==> config.mk <==
export PLATFORM = ihp-sg13g2
export DESIGN_NAME = branch_resolve_unit_flat
export DESIGN_NICKNAME = d
export VERILOG_FILES = /design/src/rtl/branch_resolve_unit_pkg.sv /design/src/rtl/branch_resolve_unit_if.sv /design/src/rtl/branch_resolve_unit_sat_counter.sv /design/src/rtl/branch_resolve_unit.sv /design/src/flat_wrapper.sv
export SDC_FILE = /design/constraint.sdc
export NUM_CORES = 1
export LEC_CHECK = 0
export BUFFER_PORTS_ARGS = -buffer_cell sg13g2_buf_2
export CORE_MARGIN = 20
export CORE_UTILIZATION = 45
export DETAILED_ROUTE_END_ITERATION = 6
export HOLD_SLACK_MARGIN = 0.1
export PLACE_DENSITY = 0.73
export SLEW_MARGIN = 0
export SYNTH_ARGS = -nofsm -noshare
export SYNTH_HDL_FRONTEND = slang
export SYNTH_SLANG_ARGS = --single-unit
export TNS_END_PERCENT = 100
==> constraint.sdc <==
create_clock -name clk -period 3.4 [get_ports clk]
set_clock_uncertainty 0.2 [all_clocks]
set_input_delay 1.02 -clock clk [delete_from_list [all_inputs] [get_ports clk]]
set_output_delay 1.02 -clock clk [all_outputs]
set_load 0.005 [all_outputs]
==> src/rtl/branch_resolve_unit_pkg.sv <==
// rtl/branch_resolve_unit_pkg.sv - shared widths, FSM encoding and metadata type for branch resolution
package branch_resolve_unit_pkg;

  localparam int PHT_INDEX_BITS_DFLT = 8;
  localparam int BTB_INDEX_BITS_DFLT = 6;
  localparam int BTB_TAG_BITS_DFLT   = 20;
  localparam int CNT_W_DFLT          = 32;

  typedef enum logic {
    IDLE    = 1'b0,
    RECOVER = 1'b1
  } bru_state_e;

  // Prediction made at fetch, travelling alongside the IF/ID register
  typedef struct packed {
    logic        valid;
    logic        pred_taken;
    logic        btb_hit;
    logic [31:0] btb_target;
  } bru_meta_t;

  function automatic logic [31:0] seq_pc(input logic [31:0] pc);
    return pc + 32'd4;
  endfunction

endpackage

==> src/rtl/branch_resolve_unit_if.sv <==
// rtl/branch_resolve_unit_if.sv - fetch/decode-side bus of the branch resolve unit
interface branch_resolve_unit_if
  import branch_resolve_unit_pkg::*;
#(
  parameter int PHT_INDEX_BITS = PHT_INDEX_BITS_DFLT,
  parameter int BTB_INDEX_BITS = BTB_INDEX_BITS_DFLT,
  parameter int BTB_TAG_BITS   = BTB_TAG_BITS_DFLT,
  parameter int CNT_W          = CNT_W_DFLT
);

  logic                      if_fire;
  logic                      if_pred_taken;
  logic                      if_btb_hit;
  logic [31:0]               if_btb_target;
  logic                      id_fire;
  logic [31:0]               id_pc;
  logic                      id_is_branch;
  logic                      id_is_jump;
  logic                      id_taken;
  logic [31:0]               id_target;
  logic                      pred_update_en;
  logic [PHT_INDEX_BITS-1:0] pred_update_index;
  logic                      pred_update_taken;
  logic                      btb_update_en;
  logic [BTB_INDEX_BITS-1:0] btb_update_index;
  logic [BTB_TAG_BITS-1:0]   btb_update_tag;
  logic [31:0]               btb_update_target;
  logic                      redirect_valid;
  logic [31:0]               redirect_pc;
  logic                      flush_if_id;
  logic [CNT_W-1:0]          cnt_branches;
  logic [CNT_W-1:0]          cnt_mispredicts;

  modport master (
    output if_fire, if_pred_taken, if_btb_hit, if_btb_target,
    output id_fire, id_pc, id_is_branch, id_is_jump, id_taken, id_target,
    input  pred_update_en, pred_update_index, pred_update_taken,
    input  btb_update_en, btb_update_index, btb_update_tag, btb_update_target,
    input  redirect_valid, redirect_pc, flush_if_id,
    input  cnt_branches, cnt_mispredicts
  );

  modport slave (
    input  if_fire, if_pred_taken, if_btb_hit, if_btb_target,
    input  id_fire, id_pc, id_is_branch, id_is_jump, id_taken, id_target,
    output pred_update_en, pred_update_index, pred_update_taken,
    output btb_update_en, btb_update_index, btb_update_tag, btb_update_target,
    output redirect_valid, redirect_pc, flush_if_id,
    output cnt_branches, cnt_mispredicts
  );

endinterface

==> src/rtl/branch_resolve_unit_sat_counter.sv <==
// rtl/branch_resolve_unit_sat_counter.sv - saturating up-counter
module sat_counter #(
  parameter int W = 32
) (
  input  logic         clk,
  input  logic         rst_n,
  input  logic         inc,
  output logic [W-1:0] count
);

  always_ff @(posedge clk or negedge rst_n) begin
    if (!rst_n) begin
      count <= '0;
    end else if (inc && (count != {W{1'b1}})) begin
      count <= count + W'(1);
    end
  end

endmodule

==> src/rtl/branch_resolve_unit.sv <==
// rtl/branch_resolve_unit.sv - ID-stage branch resolution, predictor/BTB update and mispredict redirect
module branch_resolve_unit
  import branch_resolve_unit_pkg::*;
#(
  parameter int PHT_INDEX_BITS = PHT_INDEX_BITS_DFLT,
  parameter int BTB_INDEX_BITS = BTB_INDEX_BITS_DFLT,
  parameter int BTB_TAG_BITS   = BTB_TAG_BITS_DFLT,
  parameter int CNT_W          = CNT_W_DFLT
) (
  input  logic                 clk,
  input  logic                 reset,
  branch_resolve_unit_if.slave bus
);

  bru_meta_t  meta;
  bru_state_e state;

  logic [31:0] pc_seq;
  logic [31:0] pnext;
  logic [31:0] anext;
  logic        act_taken;
  logic        res;
  logic        mis;
  logic        btb_wr;

  logic                      redirect_valid_q;
  logic [31:0]               redirect_pc_q;
  logic                      flush_q;
  logic                      pred_en_q;
  logic [PHT_INDEX_BITS-1:0] pred_index_q;
  logic                      pred_taken_q;
  logic                      btb_en_q;
  logic [BTB_INDEX_BITS-1:0] btb_index_q;
  logic [BTB_TAG_BITS-1:0]   btb_tag_q;
  logic [31:0]               btb_target_q;
  logic [CNT_W-1:0]          cnt_br;
  logic [CNT_W-1:0]          cnt_mis;

  assign pc_seq    = seq_pc(bus.id_pc);
  assign pnext     = (meta.pred_taken && meta.btb_hit) ? meta.btb_target : pc_seq;
  assign act_taken = bus.id_is_jump | (bus.id_is_branch & bus.id_taken);
  assign anext     = act_taken ? bus.id_target : pc_seq;
  assign res       = bus.id_fire & meta.valid & (state == IDLE);
  // Comparing full next-PCs also catches stale BTB aliases on non-control instructions
  assign mis       = res & (pnext != anext);
  assign btb_wr    = res & act_taken & (~meta.btb_hit | (meta.btb_target != bus.id_target));

  always_ff @(posedge clk or negedge reset) begin
    if (!reset) begin
      meta <= '0;
    end else if (flush_q) begin
      meta.valid <= 1'b0;
    end else if (bus.if_fire) begin
      meta <= '{valid: 1'b1, pred_taken: bus.if_pred_taken,
                btb_hit: bus.if_btb_hit, btb_target: bus.if_btb_target};
    end
  end

  always_ff @(posedge clk or negedge reset) begin
    if (!reset) begin
      state            <= IDLE;
      redirect_valid_q <= 1'b0;
      flush_q          <= 1'b0;
      redirect_pc_q    <= '0;
    end else begin
      case (state)
        IDLE: begin
          redirect_valid_q <= mis;
          flush_q          <= mis;
          if (mis) begin
            state         <= RECOVER;
            redirect_pc_q <= anext;
          end
        end
        RECOVER: begin
          state            <= IDLE;
          redirect_valid_q <= 1'b0;
          flush_q          <= 1'b0;
        end
        default: begin
          state            <= IDLE;
          redirect_valid_q <= 1'b0;
          flush_q          <= 1'b0;
        end
      endcase
    end
  end

  always_ff @(posedge clk or negedge reset) begin
    if (!reset) begin
      pred_en_q    <= 1'b0;
      pred_index_q <= '0;
      pred_taken_q <= 1'b0;
      btb_en_q     <= 1'b0;
      btb_index_q  <= '0;
      btb_tag_q    <= '0;
      btb_target_q <= '0;
    end else begin
      pred_en_q <= res & bus.id_is_branch;
      btb_en_q  <= btb_wr;
      if (res) begin
        pred_index_q <= bus.id_pc[PHT_INDEX_BITS+1:2];
        pred_taken_q <= bus.id_taken;
        btb_index_q  <= bus.id_pc[BTB_INDEX_BITS+5:6];
        btb_tag_q    <= bus.id_pc[31:32-BTB_TAG_BITS];
        btb_target_q <= bus.id_target;
      end
    end
  end

  sat_counter #(.W(CNT_W)) u_cnt_branches (
    .clk   (clk),
    .rst_n (reset),
    .inc   (res & (bus.id_is_branch | bus.id_is_jump)),
    .count (cnt_br)
  );

  sat_counter #(.W(CNT_W)) u_cnt_mispredicts (
    .clk   (clk),
    .rst_n (reset),
    .inc   (mis),
    .count (cnt_mis)
  );

  assign bus.pred_update_en    = pred_en_q;
  assign bus.pred_update_index = pred_index_q;
  assign bus.pred_update_taken = pred_taken_q;
  assign bus.btb_update_en     = btb_en_q;
  assign bus.btb_update_index  = btb_index_q;
  assign bus.btb_update_tag    = btb_tag_q;
  assign bus.btb_update_target = btb_target_q;
  assign bus.redirect_valid    = redirect_valid_q;
  assign bus.redirect_pc       = redirect_pc_q;
  assign bus.flush_if_id       = flush_q;
  assign bus.cnt_branches      = cnt_br;
  assign bus.cnt_mispredicts   = cnt_mis;

endmodule

==> src/flat_wrapper.sv <==
// flat-port wrapper written by rule: the top's interface ports become plain ports
module branch_resolve_unit_flat import branch_resolve_unit_pkg::*;
#(
  parameter int PHT_INDEX_BITS = PHT_INDEX_BITS_DFLT,
  parameter int BTB_INDEX_BITS = BTB_INDEX_BITS_DFLT,
  parameter int BTB_TAG_BITS   = BTB_TAG_BITS_DFLT,
  parameter int CNT_W          = CNT_W_DFLT
)
  (clk, reset, bus_if_fire, bus_if_pred_taken, bus_if_btb_hit, bus_if_btb_target, bus_id_fire, bus_id_pc, bus_id_is_branch, bus_id_is_jump, bus_id_taken, bus_id_target, bus_pred_update_en, bus_pred_update_index, bus_pred_update_taken, bus_btb_update_en, bus_btb_update_index, bus_btb_update_tag, bus_btb_update_target, bus_redirect_valid, bus_redirect_pc, bus_flush_if_id, bus_cnt_branches, bus_cnt_mispredicts);
  branch_resolve_unit_if #(.PHT_INDEX_BITS(PHT_INDEX_BITS), .BTB_INDEX_BITS(BTB_INDEX_BITS), .BTB_TAG_BITS(BTB_TAG_BITS), .CNT_W(CNT_W)) bus_i ();
  input  logic clk;
  input  logic reset;
  input wire logic [$bits(bus_i.if_fire)-1:0] bus_if_fire;
  input wire logic [$bits(bus_i.if_pred_taken)-1:0] bus_if_pred_taken;
  input wire logic [$bits(bus_i.if_btb_hit)-1:0] bus_if_btb_hit;
  input wire logic [$bits(bus_i.if_btb_target)-1:0] bus_if_btb_target;
  input wire logic [$bits(bus_i.id_fire)-1:0] bus_id_fire;
  input wire logic [$bits(bus_i.id_pc)-1:0] bus_id_pc;
  input wire logic [$bits(bus_i.id_is_branch)-1:0] bus_id_is_branch;
  input wire logic [$bits(bus_i.id_is_jump)-1:0] bus_id_is_jump;
  input wire logic [$bits(bus_i.id_taken)-1:0] bus_id_taken;
  input wire logic [$bits(bus_i.id_target)-1:0] bus_id_target;
  output wire logic [$bits(bus_i.pred_update_en)-1:0] bus_pred_update_en;
  output wire logic [$bits(bus_i.pred_update_index)-1:0] bus_pred_update_index;
  output wire logic [$bits(bus_i.pred_update_taken)-1:0] bus_pred_update_taken;
  output wire logic [$bits(bus_i.btb_update_en)-1:0] bus_btb_update_en;
  output wire logic [$bits(bus_i.btb_update_index)-1:0] bus_btb_update_index;
  output wire logic [$bits(bus_i.btb_update_tag)-1:0] bus_btb_update_tag;
  output wire logic [$bits(bus_i.btb_update_target)-1:0] bus_btb_update_target;
  output wire logic [$bits(bus_i.redirect_valid)-1:0] bus_redirect_valid;
  output wire logic [$bits(bus_i.redirect_pc)-1:0] bus_redirect_pc;
  output wire logic [$bits(bus_i.flush_if_id)-1:0] bus_flush_if_id;
  output wire logic [$bits(bus_i.cnt_branches)-1:0] bus_cnt_branches;
  output wire logic [$bits(bus_i.cnt_mispredicts)-1:0] bus_cnt_mispredicts;
  assign bus_i.if_fire = bus_if_fire;
  assign bus_i.if_pred_taken = bus_if_pred_taken;
  assign bus_i.if_btb_hit = bus_if_btb_hit;
  assign bus_i.if_btb_target = bus_if_btb_target;
  assign bus_i.id_fire = bus_id_fire;
  assign bus_i.id_pc = bus_id_pc;
  assign bus_i.id_is_branch = bus_id_is_branch;
  assign bus_i.id_is_jump = bus_id_is_jump;
  assign bus_i.id_taken = bus_id_taken;
  assign bus_i.id_target = bus_id_target;
  assign bus_pred_update_en = bus_i.pred_update_en;
  assign bus_pred_update_index = bus_i.pred_update_index;
  assign bus_pred_update_taken = bus_i.pred_update_taken;
  assign bus_btb_update_en = bus_i.btb_update_en;
  assign bus_btb_update_index = bus_i.btb_update_index;
  assign bus_btb_update_tag = bus_i.btb_update_tag;
  assign bus_btb_update_target = bus_i.btb_update_target;
  assign bus_redirect_valid = bus_i.redirect_valid;
  assign bus_redirect_pc = bus_i.redirect_pc;
  assign bus_flush_if_id = bus_i.flush_if_id;
  assign bus_cnt_branches = bus_i.cnt_branches;
  assign bus_cnt_mispredicts = bus_i.cnt_mispredicts;
  branch_resolve_unit #(.PHT_INDEX_BITS(PHT_INDEX_BITS), .BTB_INDEX_BITS(BTB_INDEX_BITS), .BTB_TAG_BITS(BTB_TAG_BITS), .CNT_W(CNT_W)) u_core (.clk(clk), .reset(reset), .bus(bus_i));
endmodule
==> impl_results.md, run 1 <==
- Hold Crit Class: register to register
- Die Span X: 257 µm
- Maximum Capacitance Violations: 0
- Number of global-route vias before repair: 11300
- Die height: 257 µm
- Pleak: 1390 nW
- Worst EP arrival: 3.30 ns
- Number of diodes: 0
- CP Launch Type: input port
- Setup CP Type: input port to register
- Status: complete, but fails checks
- Placed Instances: 1646
- Reg clk slew, reported paths: 0.03 ns
- Ports: 272
- Failing checks: fanout limit
- Routed wire length: 57200 µm
- Pwr Density: 297 mW/mm²
- Num rows: 56
- Well Taps: 0
- First-pass GRT wire length: 83500 µm
- Metal2 Use GR: 25.6%
- Root Buffer: buf_8
- Core Region: 0.0459 mm²
- Overall Power: 7.85 mW
- Largest net degree at the start of global routing: 17
- FF+latch count, synth: 197
- Pins over their slew limit: 0
- Cell taking the most area after synthesis: dfrbpq_1
- Worst-path maximum fanout: 7
- WL per Instance: 33.2 µm
- Most used flip-flop cell after synthesis: dfrbpq_1
- Routed Antenna Nets: 0
- Starting density of the core: 46.3%
- Worst Setup SP: bus_id_pc[11]
- Hold Path Origin: u_core.bus.pred_update_index[0]
- YS warnings: 1
- Metal3 GRT Util: 19.3%
- DRC Markers: 0
- Worst-Margin Slew: 0.565 ns
- Worst-Skew Late Latency: 0.39 ns
- Register area share after synthesis: 45.4%
- Cells after Synth: 1252
- CTS tree: built
- Metal4 Usage GRT: 0.277%
- Worst Setup End Kind: register
- DP HPWL: 46700 µm
- Routed wire length on Metal4: 2720 µm
- Layout Cells excl Fill: 1726
- Synth area leaders: dfrbpq_1, mux2_1, xnor2_1
- DRT iter0 DRCs: 739
- NumNets Final: 1828
- Metal2 Wirelength: 26800 µm
- Final period util: 95.8%
- Peak VDD IR: 4.31 mV
- CP peak stage delay: 0.26 ns
- P&R area growth vs syn: 24.6%
- Required time of the critical path: 3.45 ns
- Share of layout cells above drive strength 1: 21.4%
- Post-Syn Nets: 1357
- Inserted Clock Buffers: 49
- Final setup vio count: 0
- Share of the synthesized area in the top cell type: 45.4%
- Final Hold Fails: 0
- Clock sink total: 197
- Metal3 wire len: 27600 µm
- Vias: 11000
- Routed vias/inst: 6.39
- Final Critical Period: 3.26 ns
- Total of fill cells in the finished design: 2492
- Achievable frequency: 307 MHz
- Ordered cell list for the critical path: buf_2 > nand4_1 > buf_2 > or4_1 > buf_1 > o21ai_1 > a21oi_1 > nor4_2 > nand4_1 > nor4_1 > and4_1 > nand2b_1 > buf_2 > buf_1 > mux2_1
- Slowest stage cell, crit path: or4_1
- CTS H-tree lvls: 5
- Total GRT Usage: 11.1%
- Synthesized area: 0.0212 mm²
- Normalized max-slew margin: 77.5%
- Syn Area/Cell: 17.0 µm²
- Grt peak-use layer: Metal2
- Clock Tree Buf Depth: 3
- PortBufs: 271
- Cell mode on critical path: buf_2
- GRT overflow: 0
- Crit Reg-Reg Startpoint: u_core.meta[33]
- Die ar.: 0.0662 mm²
- Max-fanout violation count: 1
- Routability congestion estimate: 0.570
- Initial antenna violation count: 0
- DR pass1 iterations: 5
- Unique masters post-synth: 33
-- path summary, 6_finish.rpt --
kind                                                    to  slack (ns)  depth (start not counted)
setup / recovery                u_core.bus.redirect_pc[31]        0.14                         15
hold / removal             u_core.bus.pred_update_index[0]         0.1                          2
setup reg to reg                u_core.bus.redirect_pc[31]        0.68                         14
hold reg to reg            u_core.bus.pred_update_index[0]         0.1                          2
max in group asynchronous        u_core.bus.redirect_pc[2]        1.54                          4
min in group asynchronous                  u_core.meta[33]        0.69                          1
-- cell families after synthesis --
family / Yosys count / synth area share [%]
mux: 114 / 9.74
compound gates: 174 / 8.23
flops: 197 / 45.4
buf+inv: 153 / 6.17
simple gates: 470 / 20.6
xor+xnor: 144 / 9.84
-- final cells by class --
cell class	count	area, µm²	area share (%)
repair buffers	530	4760	18.0
flip-flops and latches	197	9650	36.5
inverters	43	234	0.884
clock buffers	49	1500	5.68
multi-input cells	902	10300	38.9
clock inverters	5	27.2	0.103
-- cell usage after synthesis (9+ instances only) --
master	n
a21o_1	20
a21oi_1	36
a221oi_1	13
a22oi_1	15
and2_1	19
and3_1	13
and4_1	9
buf_1	77
buf_2	20
dfrbpq_1	197
inv_1	43
mux2_1	114
nand2_1	99
nand2b_1	22
nand3_1	51
nand3b_1	10
nand4_1	55
nor2_1	58
nor2b_1	24
nor3_1	51
nor4_1	35
o21ai_1	90
or2_1	10
xnor2_1	80
xor2_1	64
-- where the power goes --
part           internal [mW]  switching (mW)
sequential              3.85           0.271
combinational          0.856           0.722
clock                   1.40           0.742
total                   6.11            1.74
-- stage by stage --
step / cell area, µm² / utilization [%] / hold slack, ns / worst slack, ns / setup TNS [ns]
after floorplan: 21200 / - / 0.0702 / 0.102 / 0
after global placement: 24500 / 53.4 / 0.0714 / -0.222 / -9.34
after CTS: 26400 / 57.6 / 0.102 / 0.0929 / 0
after detailed placement: 24500 / 53.4 / 0.0749 / -0.263 / -12.48
after global routing: 26500 / 57.6 / 0.114 / -0.00294 / -0.00559
final: 26500 / 57.6 / 0.0978 / 0.143 / 0
-- layout by cell type, fill, tap and decap left out, types with 22 or more instances in the layout --
cell             n
nand2b_1        22
mux2_1         114
nor3_1          51
nor4_1          34
nand4_1         55
nor2b_1         24
nand3_1         51
inv_1           48
dfrbpq_1       197
buf_8           37
dlygate4sd3_1   25
o21ai_1         90
buf_1          192
nand2_1         99
buf_2          303
nor2_1          58
a21oi_1         36
xnor2_1         80
xor2_1          64
-- timing repair --
action	4_1_cts	5_1_grt
setup endpoints to repair	0	26
hold buffers	25	0
resized for setup	0	3
setup buffers	0	1
hold endpoints to repair	25	0
-- critical path, delay by kind of cell --
kind            cells  cell delay [ns]
buf+inv             5             0.63
simple gates        7             1.19
compound gates      2             0.29
mux                 1             0.17
-- layer usage --
layer / up-vias / share of wire, %
Metal1: 5462 / -
Metal2: 5135 / 47
Metal3: 434 / 48
Metal4: 2 / 4.7
Metal5: - / 0.086
-- registers in the layout, summed over array words and instances (netlist names) --
register and count:
u_core.bus.pred_update_taken 1, u_core.bus.btb_update_en 1, u_core.bus.btb_update_index 6, u_core.meta 35, u_core.bus.btb_update_target 32, u_core.bus.pred_update_en 1, u_core.bus.redirect_valid 1, u_core.u_cnt_branches.count 32
u_core.bus.btb_update_tag 20, u_core.u_cnt_mispredicts.count 32, u_core.bus.pred_update_index 4, u_core.bus.redirect_pc 32
No activity file was read; power rests on OpenSTA's default activity.
==> inputs of run 2 (changes only) <==
- CORE_ASPECT_RATIO: not set -> 0.7
==> impl_results.md, run 2 (synthesized netlist as in run 1, its figures left out) <==
- Commonest non-fill, non-tap cells in the layout: buf_2, buf_1, dfrbpq_1 (was buf_2, dfrbpq_1, buf_1)
- Total GRT Usage: 11.4% (was 11.1%)
- Ports: 272 (unchanged)
- Pins over their slew limit: 0 (unchanged)
- P&R area growth vs syn: 26.2% (was 24.6%)
- Initial antenna violation count: 0 (unchanged)
- Most common cell after layout, fill and taps aside: buf_2 (unchanged)
- Die height: 222 µm (was 257 µm)
- Num rows: 47 (was 56)
- Normalized max-slew margin: 70.0% (was 77.5%)
- Routed wire length: 58800 µm (was 57200 µm)
- GRT overflow: 0 (unchanged)
- Setup CP Type: input port to register (unchanged)
- Reg-to-Reg End: u_core.bus.redirect_pc[18] (was u_core.bus.redirect_pc[31])
- Hold Crit Class: register to register (unchanged)
- CP Launch Type: input port (unchanged)
- Final period util: 98.2% (was 95.8%)
- Pleak: 1380 nW (was 1390 nW)
- Final instance area: 0.0268 mm² (was 0.0265 mm²)
- Reg clk slew, reported paths: 0.03 ns (about the same)
- Final Critical Period: 3.34 ns (was 3.26 ns)
- Hold Path Origin: u_core.bus.btb_update_tag[19] (was u_core.bus.pred_update_index[0])
- Hold path depth: 2 (unchanged)
- Worst EP arrival: 3.40 ns (was 3.30 ns)
- Required time of the critical path: 3.46 ns (was 3.45 ns)
- Root Buffer: buf_8 (unchanged)
- Status: complete, but fails checks (unchanged)
- Setup TNS: 0 ns (unchanged)
- Number of global-route vias before repair: 11400 (was 11300)
- Starting density of the core: 46.1% (was 46.3%)
- Layout Cells excl Fill: 1752 (was 1726)
- Worst Setup End Kind: register (unchanged)
- Overall Power: 7.88 mW (was 7.85 mW)
- Core Region: 0.0460 mm² (was 0.0459 mm²)
- Final Util: 58.2% (was 57.6%)
- Share of layout cells above drive strength 1: 22.1% (was 21.4%)
- Die ar.: 0.0665 mm² (was 0.0662 mm²)
- Worst-Skew Late Latency: 0.38 ns (was 0.39 ns)
- Failing checks: fanout limit (unchanged)
- Worst-path maximum fanout: 6 (was 7)
- Routed Antenna Nets: 0 (unchanged)
- Max-fanout violation count: 1 (unchanged)
- Routability congestion estimate: 0.589 (was 0.570)
- Final setup vio count: 0 (unchanged)
- Die Span X: 300 µm (was 257 µm)
- Achievable frequency: 299 MHz (was 307 MHz)
- Number of diodes: 0 (unchanged)
- Reg2reg path depth: 15 (was 14)
- Vias: 11100 (was 11000)
- Crit Reg-Reg Startpoint: u_core.meta[32] (was u_core.meta[33])
- NumNets Final: 1854 (was 1828)
- First-pass GRT wire length: 85900 µm (was 83500 µm)
- Total of fill cells in the finished design: 2456 (was 2492)
- Routed vias/inst: 6.34 (was 6.39)
- CTS tree: built (unchanged)
- DRC Markers: 0 (unchanged)
- Pwr Density: 294 mW/mm² (was 297 mW/mm²)
- Biggest register: u_core.meta (unchanged)
- WL per Instance: 33.6 µm (was 33.2 µm)
- Worst-Margin Slew: 0.751 ns (was 0.565 ns)
- DRT iter0 DRCs: 722 (was 739)
- Well Taps: 0 (unchanged)
- Maximum Capacitance Violations: 0 (unchanged)
- PortBufs: 271 (unchanged)
- Flop-to-flop setup slack: 0.63 ns (was 0.68 ns)
- DP HPWL: 48300 µm (was 46700 µm)
- CTS H-tree lvls: 5 (unchanged)
- Clock sink total: 197 (unchanged)
- Placed Instances: 1677 (was 1646)
- Final Hold Fails: 0 (unchanged)
- Largest register FFs: 35 (unchanged)
- DR pass1 iterations: 4 (was 5)
- Inserted Clock Buffers: 49 (unchanged)
- Peak VDD IR: 4.26 mV (was 4.31 mV)
- Largest net degree at the start of global routing: 17 (unchanged)
- Clock Tree Buf Depth: 3 (unchanged)
- WHS Endpoint: u_core.bus.btb_update_tag[19] (was u_core.bus.pred_update_index[0])
- Dpl cell area: 0.0249 mm² (was 0.0245 mm²)
-- run 2: cell types whose count changed in the layout (fill, tap and decap cells not counted) --
cell,previous run,this run
nor4_2,5,6
nand2b_1,22,21
nand2b_2,0,1
buf_1,192,206
buf_16,17,18
dlygate4sd3_1,25,21
buf_4,5,7
buf_8,37,44
buf_2,303,309
nor4_1,34,33
-- run 2: metrics by stage --
stage | hold slack, ns | setup WS, ns
2_1_floorplan | 0.0702 | 0.102
3_3_place_gp | 0.0730 | -0.386
3_5_place_dp | 0.0767 | -0.417
4_1_cts | 0.100 | 0.0624
5_1_grt | 0.112 | -0.0128
6_report | 0.0928 | 0.0609
-- run 2: worst max-delay path, stage by stage --
cell	delay (ns)
buf_2	0.06
nand4_1	0.17
buf_2	0.13
buf_2	0.11
nor4_2	0.18
buf_2	0.15
a221oi_1	0.08
or4_1	0.21
mux2_1	0.18
nand4_1	0.15
nor4_2	0.19
buf_2	0.11
and4_1	0.17
nand2b_2	0.13
buf_8	0.11
buf_2	0.10
mux2_1	0.16
-- run 2: layout make-up --
type	count	area, µm²	share of cell area [%]
sequential	197	9650	36.0
timing repair buffer	556	5090	19.0
inverter	43	234	0.873
clock buffer	49	1500	5.61
clock inverter	5	27.2	0.101
multi-input combinational	902	10300	38.4
-- run 2: timing repair --
item,in CTS,in global routing
endpoints found under the hold margin,21,0
hold buffers,21,0
pin swaps,0,0
cloned,0,0
gates resized for setup,2,2
setup buffers,0,0
endpoints found under the setup margin,8,26
-- run 2: report_power, final --
part           switching, mW  total, mW  internal (mW)
clock                  0.729       2.13           1.40
sequential             0.273       4.13           3.86
combinational          0.746       1.62          0.870
-- run 2: worst max-delay path by stage --
stage / startpoint / endpoint / slack (ns) / cells after the start
6_report: bus_id_pc[13] / u_core.bus.redirect_pc[18] / 0.06 / 17
5_1_grt: bus_id_pc[13] / u_core.bus.redirect_pc[18] / -0.01 / 18
4_1_cts: bus_id_pc[13] / u_core.bus.redirect_pc[18] / 0.06 / 17
3_5_place_dp: bus_id_pc[13] / u_core.u_cnt_mispredicts.count[30] / -0.42 / 17
3_3_place_gp: bus_id_pc[13] / u_core.u_cnt_mispredicts.count[30] / -0.39 / 17
2_1_floorplan: bus_id_pc[5] / u_core.bus.redirect_pc[15] / 0.10 / 16
-- run 2: layer usage --
layer	global-route usage, %	routed length, µm
Metal2	25.5	28100
Metal3	20.2	28600
Metal4	0.256	1900
Metal5	0.119	206
==> inputs of run 3 (changes only) <==
- CORE_UTILIZATION: 45 -> 50
- PLACE_DENSITY: 0.73 -> 0.8
==> impl_results.md, run 3 (synthesized netlist as in run 1, its figures left out) <==
- Status: complete, but fails checks (unchanged)
- Failing checks: fanout limit (unchanged)
- Routed Antenna Nets: 0 (unchanged)
- Hold bufs inserted after CTS: 15 (was 21)
- DP HPWL: 48400 µm (was 48300 µm)
- Worst-path maximum fanout: 6 (unchanged)
- Number of global-route vias before repair: 11500 (was 11400)
- Pwr Density: 296 mW/mm² (was 294 mW/mm²)
- CTS tree: built (unchanged)
- P&R area growth vs syn: 25.1% (was 26.2%)
- Worst EP arrival: 3.33 ns (was 3.40 ns)
- Share of layout cells above drive strength 1: 21.7% (was 22.1%)
- Post-CTS Resized: 0 (was 2)
- Commonest non-fill, non-tap cells in the layout: buf_2, buf_1, dfrbpq_1 (unchanged)
- DR pass1 iterations: 5 (was 4)
- Max-fanout violation count: 1 (unchanged)
- Ports: 272 (unchanged)
- Placed Instances: 1659 (was 1677)
- Normalized max-slew margin: 74.5% (was 70.0%)
- Worst hold slack: 0.0927 ns (was 0.0928 ns)
- DRT iter0 DRCs: 813 (was 722)
- NumNets Final: 1830 (was 1854)
- Die ar.: 0.0608 mm² (was 0.0665 mm²)
- Most common cell after layout, fill and taps aside: buf_2 (unchanged)
- Clock Tree Buf Depth: 3 (unchanged)
- Layout Cells excl Fill: 1728 (was 1752)
- Final setup vio count: 0 (unchanged)
- Reg clk slew, reported paths: 0.03 ns (about the same)
- Setup CP Type: input port to register (unchanged)
- GRT overflow: 0 (unchanged)
- Postcts setup bufs: 0 (unchanged)
- Worst-Margin Slew: 0.640 ns (was 0.751 ns)
- PortBufs: 271 (unchanged)
- Largest net degree at the start of global routing: 17 (unchanged)
- Inserted Clock Buffers: 49 (unchanged)
- Num rows: 44 (was 47)
- Largest register FFs: 35 (unchanged)
- Well Taps: 0 (unchanged)
- DRC Markers: 0 (unchanged)
- Die Span X: 286 µm (was 300 µm)
- Vias: 11300 (was 11100)
- Routed vias/inst: 6.56 (was 6.34)
- Number of diodes: 0 (unchanged)
- Biggest register: u_core.meta (unchanged)
- Hold Crit Class: register to register (unchanged)
- Achievable frequency: 305 MHz (was 299 MHz)
- CTS H-tree lvls: 5 (unchanged)
- Starting density of the core: 52.0% (was 46.1%)
- Die height: 212 µm (was 222 µm)
- Maximum Capacitance Violations: 0 (unchanged)
- Pins over their slew limit: 0 (unchanged)
- Initial antenna violation count: 0 (unchanged)
- First-pass GRT wire length: 86800 µm (was 85900 µm)
- Worst Setup End Kind: register (unchanged)
- RSZ-0062 raised after global routing: false
- Dpl ws: -0.164 ns (was -0.417 ns)
- Routability congestion estimate: 0.605 (was 0.589)
- CP Launch Type: input port (unchanged)
- Worst-Skew Late Latency: 0.38 ns (about the same)
- Pleak: 1080 nW (was 1380 nW)
- Core Region: 0.0409 mm² (was 0.0460 mm²)
- Routed wire length: 59400 µm (was 58800 µm)
- Peak VDD IR: 6.78 mV (was 4.26 mV)
- Clock sink total: 197 (unchanged)
- Root Buffer: buf_8 (unchanged)
- Final Critical Period: 3.28 ns (was 3.34 ns)
- Total GRT Usage: 12.6% (was 11.4%)
- Fin worst setup slack: 0.122 ns (was 0.0609 ns)
- Required time of the critical path: 3.45 ns (was 3.46 ns)
- WL per Instance: 34.4 µm (was 33.6 µm)
- Final period util: 96.4% (was 98.2%)
- Final Hold Fails: 0 (unchanged)
[run 3: cell type report]
class	count	area (µm²)
Multi-Input combinational cell	902	10300
Sequential cell	197	9650
Fill cell	2049	14300
Timing Repair Buffer	532	4870
Clock buffer	49	1500
Clock inverter	5	27.2
Inverter	43	234
[run 3: worst max-delay path, cell delays in order]
cell      delay [ns]
buf_2           0.06
nand4_1         0.18
buf_8           0.14
buf_1           0.11
nor4_2          0.18
buf_1           0.14
a21o_1          0.13
a21oi_1         0.07
nor4_1          0.23
nand4_1         0.15
nor4_1          0.20
and4_1          0.21
nand2b_1        0.14
buf_8           0.13
buf_8           0.08
mux2_1          0.16
[run 3: metrics by stage]
step	util (%)	setup TNS (ns)	instance area (µm²)	power, mW
2_1_floorplan	-	0	21200	4.85
3_3_place_gp	60.7	-3.28	24800	5.64
3_5_place_dp	60.7	-7.09	24800	5.69
4_1_cts	65.0	0	26600	7.87
5_1_grt	65.0	0	26600	8.15
6_report	65.0	0	26600	7.87
[run 3: worst paths after layout]
check	start	endpoint	slack (ns)	cells after the start
worst max-delay path	bus_id_pc[5]	u_core.bus.redirect_pc[20]	0.12	16
worst min-delay path	u_core.bus.btb_update_tag[12]	u_core.bus.btb_update_tag[12]	0.09	2
worst max register to register	u_core.meta[32]	u_core.bus.redirect_pc[20]	0.55	14
worst min register to register	u_core.bus.btb_update_tag[12]	u_core.bus.btb_update_tag[12]	0.09	2
max in group asynchronous	reset	u_core.u_cnt_mispredicts.count[25]	1.53	4
min in group asynchronous	reset	u_core.bus.redirect_pc[12]	0.87	2
[run 3: per-layer routing]
metal	wire (µm)	part of all wire [%]	GRT usage, %
Metal3	28300	48	21.9
Metal5	573	0.97	0.284
Metal4	2970	5.0	0.726
Metal2	27500	46	28.1
[run 3: power breakdown]
part           internal (mW)  switching (mW)
combinational          0.846           0.760
clock                   1.40           0.721
sequential              3.86           0.286
